`src/rtl/mac8_pkg.sv`:
```
// mac8_pkg: shared state encoding and sizing constants for the serial 8x8 MAC controller.
package mac8_pkg;
  typedef enum logic [1:0] {IDLE, MUL, ACC, DONE} state_t;
  localparam int ACC_W_DEF = 20;
  localparam int N_STEPS = 16;
endpackage

```
`src/rtl/vedic_2bit_multiplier.sv`:
```
// vedic_2bit_multiplier: 2x2 unsigned multiplier built from the vertical/crosswise partial products.
module vedic_2bit_multiplier (
  input  logic [1:0] a,
  input  logic [1:0] b,
  output logic [3:0] p
);
  logic c1;
  logic hi;
  assign c1 = a[1] & b[0] & a[0] & b[1];
  assign hi = a[1] & b[1];
  assign p = {hi & c1, hi ^ c1, (a[1] & b[0]) ^ (a[0] & b[1]), a[0] & b[0]};
endmodule

```
`src/rtl/mac8_seq_ctrl.sv`:
```
// mac8_seq_ctrl: multiply-accumulate controller that builds an 8x8 product from sixteen
// 2x2 partial products using one shared multiplier, then folds it into a wrapping accumulator.
module mac8_seq_ctrl
  import mac8_pkg::*;
#(
  parameter int ACC_W = ACC_W_DEF
) (
  input  logic             clk,
  input  logic             rst_n,
  input  logic             in_valid,
  output logic             in_ready,
  input  logic [7:0]       a,
  input  logic [7:0]       b,
  input  logic             acc_clr,
  output logic             out_valid,
  output logic [ACC_W-1:0] acc,
  output logic             ovf,
  output logic             busy
);
  state_t           state_q, state_d;
  logic [7:0]       a_q, a_d, b_q, b_d;
  logic             clr_q, clr_d;
  logic [3:0]       k_q, k_d;
  logic [15:0]      prod_q, prod_d;
  logic [ACC_W-1:0] acc_q, acc_d;
  logic             ovf_q, ovf_d;
  logic [1:0]       step_i, step_j, mul_a, mul_b;
  logic [3:0]       mul_p, shamt;
  logic [ACC_W:0]   sum;
  assign step_i = k_q[1:0];
  assign step_j = k_q[3:2];
  assign mul_a = a_q[{step_i, 1'b0} +: 2];
  assign mul_b = b_q[{step_j, 1'b0} +: 2];
  assign shamt = {{1'b0, step_i} + {1'b0, step_j}, 1'b0};
  assign sum = {1'b0, acc_q} + (ACC_W+1)'(prod_q);
  vedic_2bit_multiplier u_mul (
    .a(mul_a),
    .b(mul_b),
    .p(mul_p)
  );
  always_comb begin
    state_d = state_q;
    a_d = a_q;
    b_d = b_q;
    clr_d = clr_q;
    k_d = k_q;
    prod_d = prod_q;
    acc_d = acc_q;
    ovf_d = ovf_q;
    unique case (state_q)
      IDLE: begin
        if (in_valid) begin
          a_d = a;
          b_d = b;
          clr_d = acc_clr;
          k_d = '0;
          prod_d = '0;
          state_d = MUL;
        end else if (acc_clr) begin
          acc_d = '0;
          ovf_d = 1'b0;
        end
      end
      MUL: begin
        prod_d = prod_q + ({12'b0, mul_p} << shamt);
        k_d = k_q + 4'd1;
        state_d = (k_q == 4'(N_STEPS - 1)) ? ACC : MUL;
      end
      ACC: begin
        // A latched clear discards the old total, so no carry can be produced.
        acc_d = clr_q ? ACC_W'(prod_q) : sum[ACC_W-1:0];
        ovf_d = clr_q ? 1'b0 : (ovf_q | sum[ACC_W]);
        state_d = DONE;
      end
      DONE: state_d = IDLE;
      default: state_d = IDLE;
    endcase
  end
  always_ff @(posedge clk or negedge rst_n) begin
    if (!rst_n) begin
      state_q <= IDLE;
      a_q <= '0;
      b_q <= '0;
      clr_q <= 1'b0;
      k_q <= '0;
      prod_q <= '0;
      acc_q <= '0;
      ovf_q <= 1'b0;
    end else begin
      state_q <= state_d;
      a_q <= a_d;
      b_q <= b_d;
      clr_q <= clr_d;
      k_q <= k_d;
      prod_q <= prod_d;
      acc_q <= acc_d;
      ovf_q <= ovf_d;
    end
  end
  assign in_ready = (state_q == IDLE);
  assign busy = (state_q != IDLE);
  assign out_valid = (state_q == DONE);
  assign acc = acc_q;
  assign ovf = ovf_q;
endmodule

```
`config.mk`:
```
export PLATFORM = asap7
export DESIGN_NAME = mac8_seq_ctrl
export DESIGN_NICKNAME = d
export VERILOG_FILES = /design/src/rtl/mac8_pkg.sv /design/src/rtl/vedic_2bit_multiplier.sv /design/src/rtl/mac8_seq_ctrl.sv
export SDC_FILE = /design/constraint.sdc
export NUM_CORES = 1
export LEC_CHECK = 0
export BUFFER_PORTS_ARGS = -buffer_cell BUFx2_ASAP7_75t_R
export CAP_MARGIN = 20
export CORE_MARGIN = 3
export CORE_UTILIZATION = 54
export CORNER = TC
export DETAILED_ROUTE_END_ITERATION = 8
export PLACE_DENSITY = 0.75
export SKIP_CTS_REPAIR_TIMING = 1
export SLEW_MARGIN = 20
export SYNTH_ARGS = -nofsm -noshare
export SYNTH_HDL_FRONTEND = slang
export SYNTH_HIERARCHICAL = 1
export SYNTH_MINIMUM_KEEP_SIZE = 0
export SYNTH_SLANG_ARGS = --single-unit
```
`constraint.sdc`:
```
# times in ps, capacitances in fF
create_clock -name clk -period 1160 [get_ports clk]
set_input_delay 116 -clock clk [delete_from_list [all_inputs] [get_ports clk]]
set_output_delay 116 -clock clk [all_outputs]
set_load 5 [all_outputs]
```
# After elaboration in Yosys (flattened, before gate mapping)
# Cells that the tools add are included.
[word_totals] register_bits=60 out_inout_bits=24 elab_cells=54
[op_classes] add_sub_neg=4 eq_ne=7 n_shift=3 n_mux=15 bitwise_logic=10 n_reduce_logical=7
[op_table] op="$mux W20" count=3
[op_table] op="$pmux W20 S2" count=1
[op_table] op="$pmux W16 S2" count=1
[op_table] op="$add A20 B16 Y21" count=1
[op_table] op="$add A16 B16 Y16" count=1
[op_table] op="$mux W16" count=1
[op_table] op="$shiftx A8 B4 Y2" count=2
[op_table] op="$shl A4 B4 Y16" count=1
[op_table] op="$pmux W2 S4" count=1
[op_table] op="$pmux W4 S2" count=1
[op_table] op="$and A1 B1 Y1" count=7
[op_table] op="$reduce_bool A2 Y1" count=3
[op_table] op="$add A4 B1 Y4 const B" count=1
[op_table] op="$eq A2 B2 Y1 const B" count=2
[op_table] op="$eq A4 B4 Y1 const B" count=1
[op_table] op="$mux W2" count=2
[op_table] op="$mux W4" count=1
[op_table] op="$ne A2 B2 Y1 const B" count=2
[op_table] op="$reduce_and A2 Y1" count=2
[op_table] op="$add A2 B2 Y3" count=1
[op_table] op="$mux W1" count=3
[op_table] op="$reduce_and A3 Y1" count=1
[op_table] op="$eq A2 B1 Y1 const B" count=1
[op_table] op="$logic_not A2 Y1" count=1
[op_table] op="4 further kinds" count=5

# Depth between registers and ports, before layout
# Gate-level depths: netlist (run 1).
[depth] word_depth=8 mapped_depth=21

# Modules after synthesis
# The synthesis (run 1) kept the hierarchy.
[by_module_without_submodules] module="mac8_seq_ctrl" instances=1 cells_each=591 area_each_um2=77.099 seq_area_each_um2=22.745
[by_module_without_submodules] module="vedic_2bit_multiplier" instances=1 cells_each=7 area_each_um2=0.758 seq_area_each_um2=0.000

# Least setup slack after synthesis (run 1)
# OpenSTA, ideal clock, no wires.
[synth_timing] path_kind="flip-flop to flip-flop" start="register k_q[1]" end="register prod_q[13]" setup_ps=18.8 t_arrival_ps=666.7 required_time_ps=1141.2 path_slack_ps=474.5 path_stages_with_launch=21 path_buffers=2 synth_period_minus_slack_ps=685.5 cell_sequence="DFFASRHQNx1 BUFx2 NAND2x1 OA211x2 AO21x1 NAND2x1 XNOR2x2 BUFx2 AND2x2 FAx1 FAx1 INVx1 AND3x1 AO211x2 AO32x1 MAJx2 AO211x2 AO21x1 AO21x1 AND4x1 OR3x1"
[synth_lines] item="start: declaration" line_no="mac8_seq_ctrl.sv:23" text="logic [3:0] k_q, k_d;"
[synth_lines] item="start signal: assignment" line_no="mac8_seq_ctrl.sv:94" text="k_q <= k_d;"
[synth_lines] item="$shiftx A8 B4 Y2" line_no="mac8_seq_ctrl.sv:32" text="assign mul_a = a_q[{step_i, 1'b0} +: 2];"
[synth_lines] item="named net mul_a[0]" line_no="mac8_seq_ctrl.sv:27" text="logic [1:0] step_i, step_j, mul_a, mul_b;"
[synth_lines] item="$and A1 B1 Y1" line_no="vedic_2bit_multiplier.sv:11" text="assign p = {hi & c1, hi ^ c1, (a[1] & b[0]) ^ (a[0] & b[1]), a[0] & b[0]};"
[synth_lines] item="$xor A1 B1 Y1" line_no="vedic_2bit_multiplier.sv:11"
[synth_lines] item="named net mul_p[1]" line_no="mac8_seq_ctrl.sv:28" text="logic [3:0] mul_p, shamt;"
[synth_lines] item="$shl A4 B4 Y16" line_no="mac8_seq_ctrl.sv:65" text="prod_d = prod_q + ({12'b0, mul_p} << shamt);"
[synth_lines] item="$add A16 B16 Y16" line_no="mac8_seq_ctrl.sv:65"
[synth_lines] item="$pmux W16 S2" line_no="mac8_seq_ctrl.sv:50" text="unique case (state_q)"
[synth_lines] item="end signal: assignment" line_no="mac8_seq_ctrl.sv:95" text="prod_q <= prod_d;"
[synth_lines] item="end: declaration" line_no="mac8_seq_ctrl.sv:24" text="logic [15:0] prod_q, prod_d;"
# The timed path passes the listed nets, and every way through them passes these cells.
# A chain may end at the register's enable or synchronous reset.

# Final worst setup path (run 1)
[layout_timing] start="register k_q[0]" end="register prod_q[13]"
# The elaborated chain is that of the path after synthesis.

==> results of run 1 <==
how the worst max path moves through the flow:
stage / slack (ps) / cells after the start / end / start
finish: 420 / 18 / prod_q[13]$_DFFE_PN0P_ / k_q[0]$_DFFE_PN0P_
global route: 397 / 18 / prod_q[13]$_DFFE_PN0P_ / k_q[0]$_DFFE_PN0P_
detailed placement: 431 / 18 / prod_q[13]$_DFFE_PN0P_ / k_q[0]$_DFFE_PN0P_
floorplan: 475 / 20 / prod_q[13]$_DFFE_PN0P_ / k_q[1]$_DFFE_PN0P_
global placement: 446 / 18 / prod_q[15]$_DFFE_PN0P_ / k_q[0]$_DFFE_PN0P_
CTS: 425 / 18 / prod_q[13]$_DFFE_PN0P_ / k_q[0]$_DFFE_PN0P_
layer usage:
metal  part of all wire  routed length, µm
M2                 0.38                604
M3                 0.51                811
M4                0.078                123
M5                0.027                 43
M6                    0                  0
M7                    0                  0
critical path, cell delays in order (launching register included):
cell and delay [ps]:
DFFASRHQNx1 115, INVx1 41, OA211x2 51, AO21x1 29, NAND2x1 18, XNOR2x2 47
AND2x2 29, FAx1 53, FAx1 48, INVx1 35, AND3x1 33, AO211x2 27
AO32x1 32, MAJx2 29, AO211x2 32, AO21x1 25, AO21x1 25, AND4x1 32
OR3x1 16
per-stage QoR:
| stage | utilization | worst slack [ps] |
|---|---|---|
| after floorplan | - | 474.5 |
| after global placement | 0.6002 | 445.6 |
| after detailed placement | 0.6002 | 430.5 |
| after CTS | 0.6138 | 425.0 |
| after global routing | 0.6138 | 397.1 |
| final | 0.6138 | 420.3 |
where the power goes:
part           total [mW]  leakage, nW  internal (mW)  switching [mW]
clock network      0.0470         2.04         0.0203          0.0267
registers           0.133         9.48         0.0836          0.0497
logic               0.274         57.7          0.134           0.140
total               0.454         69.3          0.238           0.216
sequential cells by signal (all words and copies together) (netlist names):
signal	count
clr_q	1
b_q	8
ovf	1
acc	20
prod_q	16
k_q	4
a_q	8
state_q	2
placed cells by master, fill, tap and decap left out, drive strengths merged, types with 4 or more instances in the layout:
cell and instances:
TIEHI 60, AND3 20, AO21 62, OAI21 22, INV 64, OA21 28, AND4 4, AO221 4
MAJ 27, AND2 35, OA211 7, BUF 55, OR4 6, AO211 5, NOR2 30, DFFASRHQN 60
FA 4, OR3 18, AOI21 4, AO32 20, XNOR2 45, XOR2 13, NAND2 36, OR2 23
logic make-up after synthesis:
group,synth area share
XOR/XNOR,0.1202
adder cells (fa/ha/maj),0.05599
flip-flops,0.2921
AND/OR/NAND/NOR,0.2116
AO/OA/AOI/OAI,0.2466
buffers and inverters,0.07285
other,0.0005618
area by class of cell:
type	count	area (µm²)	area share
multi-input combinational	438	49.40	0.5808
tap	86	2.508	0.02949
sequential	60	22.74	0.2674
clock buffer	10	1.123	0.01320
timing repair buffer	45	3.310	0.03892
clock inverter	6	0.7582	0.008915
inverter	59	2.581	0.03034
tie	60	2.624	0.03086
==> impl_metrics.json, run 1 <==
{
  "power.total_mw": 0.4544,
  "hold_violations": 0,
  "num_antenna_cells": 0,
  "tritoncts": "done",
  "n_fill_cell": 733,
  "endpoint_kind": "flop",
  "initial_core_util": 0.5619,
  "seq_area_frac_synth": 0.2921,
  "area_growth_syn_to_layout_pct": 9.232,
  "num_io_pins": 44,
  "rows": 43,
  "grt-busiest-layer": "M2",
  "die_x_um": 18.01,
  "clk_pin_slew_ps": 23,
  "drv_slew": 0,
  "grt_start_max_net_pins": 61,
  "cts_sinks": 60,
  "yosysUniqueCellTypes": 42,
  "clock-root-buffer": "BUFx4",
  "nets": 697,
  "avgSynthCellArea_um2": 0.1302,
  "period_share": 0.6377,
  "status": "completed",
  "whs_path_depth": 1,
  "power_density_mw_per_mm2": 5343,
  "rr_worst_depth": 18,
  "final_cells": 764,
  "post_drt_wl_per_cell_um": 2.071,
  "max_slew_margin": 0.2647,
  "grtUsagem3": 0.1218,
  "r2r-end": "prod_q[13]$_DFFE_PN0P_",
  "use_m2": 0.1297,
  "gp_congestion": 0.5543,
  "rsz0062_at_grt": "no",
  "fin_area_um2": 85.05,
  "first_global_vias": 5054,
  "cp-start-kind": "flop",
  "period_minus_slack_ps": 739.7,
  "hold_slack_ps": 60.67,
  "drive_gt1_frac": 0.3746,
  "rr_startpoint": "k_q[0]$_DFFE_PN0P_",
  "vdd_drop_max_v": 0.002046,
  "ant_nets": 0,
  "dpl.hpwl_mm": 1.194,
  "yosysMostFrequentCell": "DFFASRHQNx1",
  "cts_made_buffers": 9,
  "ys_ff_latch": 60,
  "fp.dieH_um": 18.01,
  "clock.fmax_mhz": 1352,
  "total_leakage_power_nw": 69.26,
  "synth.top_cell.area_share": 0.2921,
  "cts_max_path_buffers": 2,
  "syn-instance-count": 598,
  "synthArstFlopShare": 1.000,
  "yosysTopAreaCell": "DFFASRHQNx1",
  "grt_overflow": 0,
  "setup_viol": 0,
  "hp-class": "reg2reg",
  "placed_cells_incl_taps": 748,
  "clk_latency_ps": 64,
  "clock_skew_ps": 3.942,
  "htreeDepth": 3,
  "io_buffers": 43,
  "drv_cap": 0,
  "cp.arrival_ps": 787,
  "wl_mm": 1.582,
  "path_max_fanout": 16,
  "fin_tns_setup_ps": 0,
  "required_ps": 1207,
  "dieArea_um2": 324.3,
  "worst_pin_slew_ps": 235.3,
  "ys_top_cells_by_area": "DFFASRHQNx1 (29%), XNOR2x2 (8.4%), AO21x1 (6.6%)",
  "coreArea_um2": 138.6,
  "avgViaCountPerCell": 7.342,
  "hold_start": "prod_q[1]$_DFFE_PN0P_",
  "drtIter0Drc": 143,
  "path_class": "reg2reg",
  "dpl-instance-area_um2": 83.16,
  "drtPass1Iterations": 4,
  "drcViolationCount": 0,
  "synth_warnings": 33,
  "synth_commonest_cells": "DFFASRHQNx1 (60), AO21x1 (59), INVx1 (59)",
  "holdPathEnd": "prod_q[1]$_DFFE_PN0P_",
  "grt_pass1_wl_mm": 2.493,
  "ys.flop_type": "DFFASRHQNx1",
  "syn_area_um2": 77.86,
  "grtUsagem4": 0.01423,
  "track_usage": 0.05830,
  "dr_total_vias": 5609,
  "rrSetupSlack_ps": 420
}
Power figures use the tool's default switching activity.
==> run 2: changes to the inputs <==
Settings changed: PLACE_DENSITY 0.75 to 0.77.
Clock period 1160 ps to 599 ps, I/O delays scaled along.
==> impl_metrics.json, run 2 (synthesized netlist as in run 1, its figures left out) <==
{
  "grt_overflow": 0,
  "clock-root-buffer": "BUFx4",
  "rsz0062_at_grt": "yes",
  "path_cells": "BUFx3 > NAND2x1 > OA211x2 > AO21x1 > NAND2x1 > XNOR2x2 > AND2x4 > FAx1 > FAx1 > INVx1 > AND3x1 > AO211x2 > AO32x1 > MAJx2 > AO211x2 > AO21x1 > AO21x1 > AND4x1 > OR3x1",
  "swShare": 0.4614,
  "netSwitchingPower_mw": 0.4290,
  "num_antenna_cells": 0,
  "io_buffers": 43,
  "p_int_mw": 0.5008,
  "cp_common_cell": "AO21x1",
  "clock_skew_ps": 4.964,
  "violations": "setup timing",
  "post-route-util": 0.6312,
  "vdd_drop_max_v": 0.004344,
  "placed_cells_incl_taps": 760,
  "p_comb_frac": 0.634,
  "first_global_vias": 5149,
  "final_cells": 789,
  "path_max_fanout": 6,
  "ant_nets": 0,
  "endpoint_kind": "flop",
  "critPathLaunch": "k_q[2]$_DFFE_PN0P_",
  "layout_common_cells": "DFFASRHQNx1 (60), TIEHIx1 (60), INVx1 (59), AO21x1 (58), BUFx2 (43)",
  "cts_max_path_buffers": 2,
  "max_slew_margin": 0.3600,
  "rr_worst_depth": 19,
  "dpl_worst_slack_ps": -14.92,
  "power.share.clock": 0.105,
  "path_class": "reg2reg",
  "initial_core_util": 0.5619,
  "drv_slew": 0,
  "r2r-end": "prod_q[15]$_DFFE_PN0P_",
  "dpl.hpwl_mm": 1.201,
  "period_minus_slack_ps": 616.2,
  "tritoncts": "done",
  "rr_startpoint": "k_q[2]$_DFFE_PN0P_",
  "gp_congestion": 0.5552,
  "drv_cap": 0,
  "coreArea_um2": 138.6,
  "track_usage": 0.05842,
  "cp-start-kind": "flop",
  "fp.dieH_um": 18.01,
  "num_io_pins": 44,
  "die_x_um": 18.01,
  "grt_pass1_wl_mm": 2.517,
  "largest_reg_flops": 20,
  "status": "complete, but fails checks",
  "post_drt_wl_per_cell_um": 2.008,
  "endpoint": "prod_q[15]$_DFFE_PN0P_",
  "clk_pin_slew_ps": 25,
  "dieArea_um2": 324.3,
  "cts_sinks": 60,
  "worst_pin_slew_ps": 204.8,
  "fin_area_um2": 87.45,
  "drtIter0Drc": 178,
  "grt_start_max_net_pins": 35,
  "drive_gt1_frac": 0.3983,
  "pwr-share-seq": 0.261,
  "rrSetupSlack_ps": -17,
  "nets": 722,
  "required_ps": 647,
  "clk_latency_ps": 66,
  "hold_violations": 0,
  "hp-class": "in2reg",
  "avgViaCountPerCell": 7.138,
  "drcViolationCount": 0,
  "cp.arrival_ps": 664,
  "rows": 43,
  "cpPeakStageDelay_ps": 79,
  "wl_mm": 1.584,
  "cp_slowest_cell": "DFFASRHQNx1",
  "power_density_mw_per_mm2": 10630,
  "cts_made_buffers": 9,
  "total_leakage_power_nw": 73.10,
  "dpl-instance-area_um2": 84.27,
  "setup_viol": 4,
  "clock.fmax_mhz": 1623,
  "fin_tns_setup_ps": -53.65,
  "dr_total_vias": 5632,
  "area_growth_syn_to_layout_pct": 12.32,
  "drtPass1Iterations": 4,
  "layout_setup_ws_ps": -17.22,
  "htreeDepth": 3,
  "period_share": 1.029
}
run 2: cell count changes in the layout (fill, tap and decap cells not counted), sizes merged:
cell	change
INV	-1
BUF	+26
run 2: critical path: cells and delay by family (launching register included):
kind | cells | cell delay, ps
and+or+nand+nor | 6 | 121
xor gates and xnor gates | 1 | 39
adders and majority gates | 3 | 102
DFF | 1 | 79
buffers and inverters | 2 | 58
AOI/OAI and AO/OA | 7 | 199
run 2: through the flow:
step                      total power [mW]  hold slack, ps
after floorplan                     0.7532           38.74
after global placement              0.8042           60.81
after detailed placement            0.8145           61.80
after CTS                           0.9120           10.36
after global routing                0.9641           7.584
final                               0.9298           11.34
run 2: worst min-delay path by stage:
stage	from	to	slack [ps]	cells past startpoint
after global placement	prod_q[1]$_DFFE_PN0P_	prod_q[1]$_DFFE_PN0P_	61	1
after floorplan	rst_n	a_q[0]$_DFFE_PN0P_	39	0
after global routing	b[2]	b_q[2]$_DFFE_PN0P_	8	2
final	b[2]	b_q[2]$_DFFE_PN0P_	11	2
after detailed placement	prod_q[1]$_DFFE_PN0P_	prod_q[1]$_DFFE_PN0P_	62	1
after CTS	b[2]	b_q[2]$_DFFE_PN0P_	10	2
run 2: final cells by class:
| cell class | count | area, µm² |
|---|---|---|
| sequential | 60 | 22.74 |
| multi-input combinational | 438 | 49.47 |
| clock inverter | 5 | 0.6998 |
| tie | 60 | 2.624 |
| clock buffer | 11 | 1.327 |
| tap | 86 | 2.508 |
| inverter | 59 | 2.581 |
| timing repair buffer | 70 | 5.497 |
| fill | 737 | 51.10 |
run 2: layer usage:
layer	wire, µm	track usage
M4	119	0.01532
M6	0	0
M7	0	0
M2	603	0.1293
M3	807	0.1191
M5	52	0.01893
run 2: power groups by stage:
stage	Sequential, mW	Combinational (mW)	Clock [mW]
after floorplan	0.199	0.554	0
after global placement	0.244	0.560	0
after CTS	0.243	0.571	0.0984
final	0.243	0.590	0.0974
after global routing	0.247	0.614	0.103
after detailed placement	0.246	0.569	0
==> run 3: changes to the inputs <==
Settings changed: PLACE_DENSITY 0.77 to 0.75.
Clock period 599 ps to 690 ps, I/O delays scaled along.
==> impl_metrics.json, run 3 (synthesized netlist as in run 1, its figures left out) <==
{
  "period_share": 0.9609,
  "layout_setup_ws_ps": 26.95,
  "hp-class": "in2reg",
  "layout_common_cells": "DFFASRHQNx1 (60), TIEHIx1 (60), INVx1 (59), AO21x1 (59), BUFx2 (43)",
  "power_density_mw_per_mm2": 9064,
  "num_antenna_cells": 0,
  "htreeDepth": 3,
  "nets": 703,
  "tritoncts": "done",
  "dpl_worst_slack_ps": 26.43,
  "status": "completed",
  "endpoint_kind": "flop",
  "setup_viol": 0,
  "fin_area_um2": 85.83,
  "clk_pin_slew_ps": 23,
  "drt-m2-wl_um": 581,
  "placed_cells_incl_taps": 752,
  "worst_pin_slew_ps": 206.2,
  "initial_core_util": 0.5619,
  "avgViaCountPerCell": 7.286,
  "hold_violations": 0,
  "total_leakage_power_nw": 70.34,
  "route.m4.wl_um": 133,
  "power.total_mw": 0.7780,
  "clk_latency_ps": 64,
  "dr_total_vias": 5610,
  "drtIter0Drc": 119,
  "grt_start_max_net_pins": 61,
  "drv_cap": 0,
  "final_cells": 770,
  "dpl.hpwl_mm": 1.192,
  "first_global_vias": 5080,
  "track_usage": 0.05831,
  "max_slew_margin": 0.3556,
  "vdd_drop_max_v": 0.004458,
  "drive_gt1_frac": 0.3801,
  "ant_nets": 0,
  "hold_slack_ps": 22.43,
  "dr_wl_m3_um": 799,
  "drcViolationCount": 0,
  "gp_congestion": 0.5634,
  "cts_max_path_buffers": 2,
  "grt_overflow": 0,
  "io_buffers": 43,
  "cp.arrival_ps": 710,
  "rows": 43,
  "clock_skew_ps": 3.987,
  "post_drt_wl_per_cell_um": 2.032,
  "die_x_um": 18.01,
  "cts_made_buffers": 9,
  "period_minus_slack_ps": 663.0,
  "area_growth_syn_to_layout_pct": 10.24,
  "dieArea_um2": 324.3,
  "dpl-instance-area_um2": 83.51,
  "num_io_pins": 44,
  "clock.fmax_mhz": 1508,
  "clock-root-buffer": "BUFx4",
  "required_ps": 737,
  "wl_mm": 1.565,
  "path_max_fanout": 8,
  "drv_slew": 0,
  "cts_sinks": 60,
  "grt_pass1_wl_mm": 2.489,
  "fp.dieH_um": 18.01,
  "largest_reg_flops": 20,
  "path_class": "reg2reg",
  "drtPass1Iterations": 4,
  "coreArea_um2": 138.6,
  "cp-start-kind": "flop"
}
[run 3: final cells by class]
class,count,area (µm²)
fill,734,52.72
multi-input combinational,438,49.40
sequential,60,22.74
timing repair buffer,51,3.951
tie,60,2.624
inverter,59,2.581
tap,86,2.508
clock buffer,11,1.327
clock inverter,5,0.6998
[run 3: report_power, final]
group	switching [mW]	total [mW]	internal [mW]	leakage (nW)
combinational	0.253	0.487	0.233	58.6
clock	0.0445	0.0841	0.0396	2.29
sequential	0.0669	0.207	0.140	9.48
[run 3: final timing paths]
path	cells after the start	start	slack, ps	end
min in group asynchronous	2	rst_n	42	acc[9]$_DFFE_PN0P_
max in group asynchronous	2	rst_n	590	k_q[0]$_DFFE_PN0P_
worst min register to register	1	prod_q[1]$_DFFE_PN0P_	61	prod_q[1]$_DFFE_PN0P_
worst max-delay path	19	k_q[1]$_DFFE_PN0P_	27	prod_q[15]$_DFFE_PN0P_
worst min-delay path	2	b[1]	22	b_q[1]$_DFFE_PN0P_
worst max register to register	19	k_q[1]$_DFFE_PN0P_	27	prod_q[15]$_DFFE_PN0P_
[run 3: metrics by stage]
step           utilization  setup TNS (ps)
6_report            0.6195               0
5_1_grt             0.6195         -0.6406
4_1_cts             0.6174               0
3_5_place_dp        0.6028               0
3_3_place_gp        0.6028               0
2_1_floorplan            -               0
[run 3: critical path, cell delays in order (launching register included)]
cell         delay, ps
DFFASRHQNx1         65
BUFx6f              25
NAND2x1              9
OA211x2             35
AO21x1              29
NAND2x1             17
XNOR2x2             47
AND2x2              29
FAx1                54
FAx1                47
INVx1               34
AND3x1              32
AO211x2             27
AO32x1              32
MAJx2               29
AO211x2             32
AO21x1              26
AO21x1              24
AND4x1              31
OR3x1               17
[run 3: layer usage]
metal | global-route usage | share of wire | vias up
M1 | - | - | 2130
M2 | 0.1293 | 0.37 | 3111
M3 | 0.1187 | 0.51 | 317
M4 | 0.01291 | 0.085 | 52
M5 | 0.02128 | 0.032 | 0
M6 | 0 | 0 | 0
M7 | 0 | 0 | -
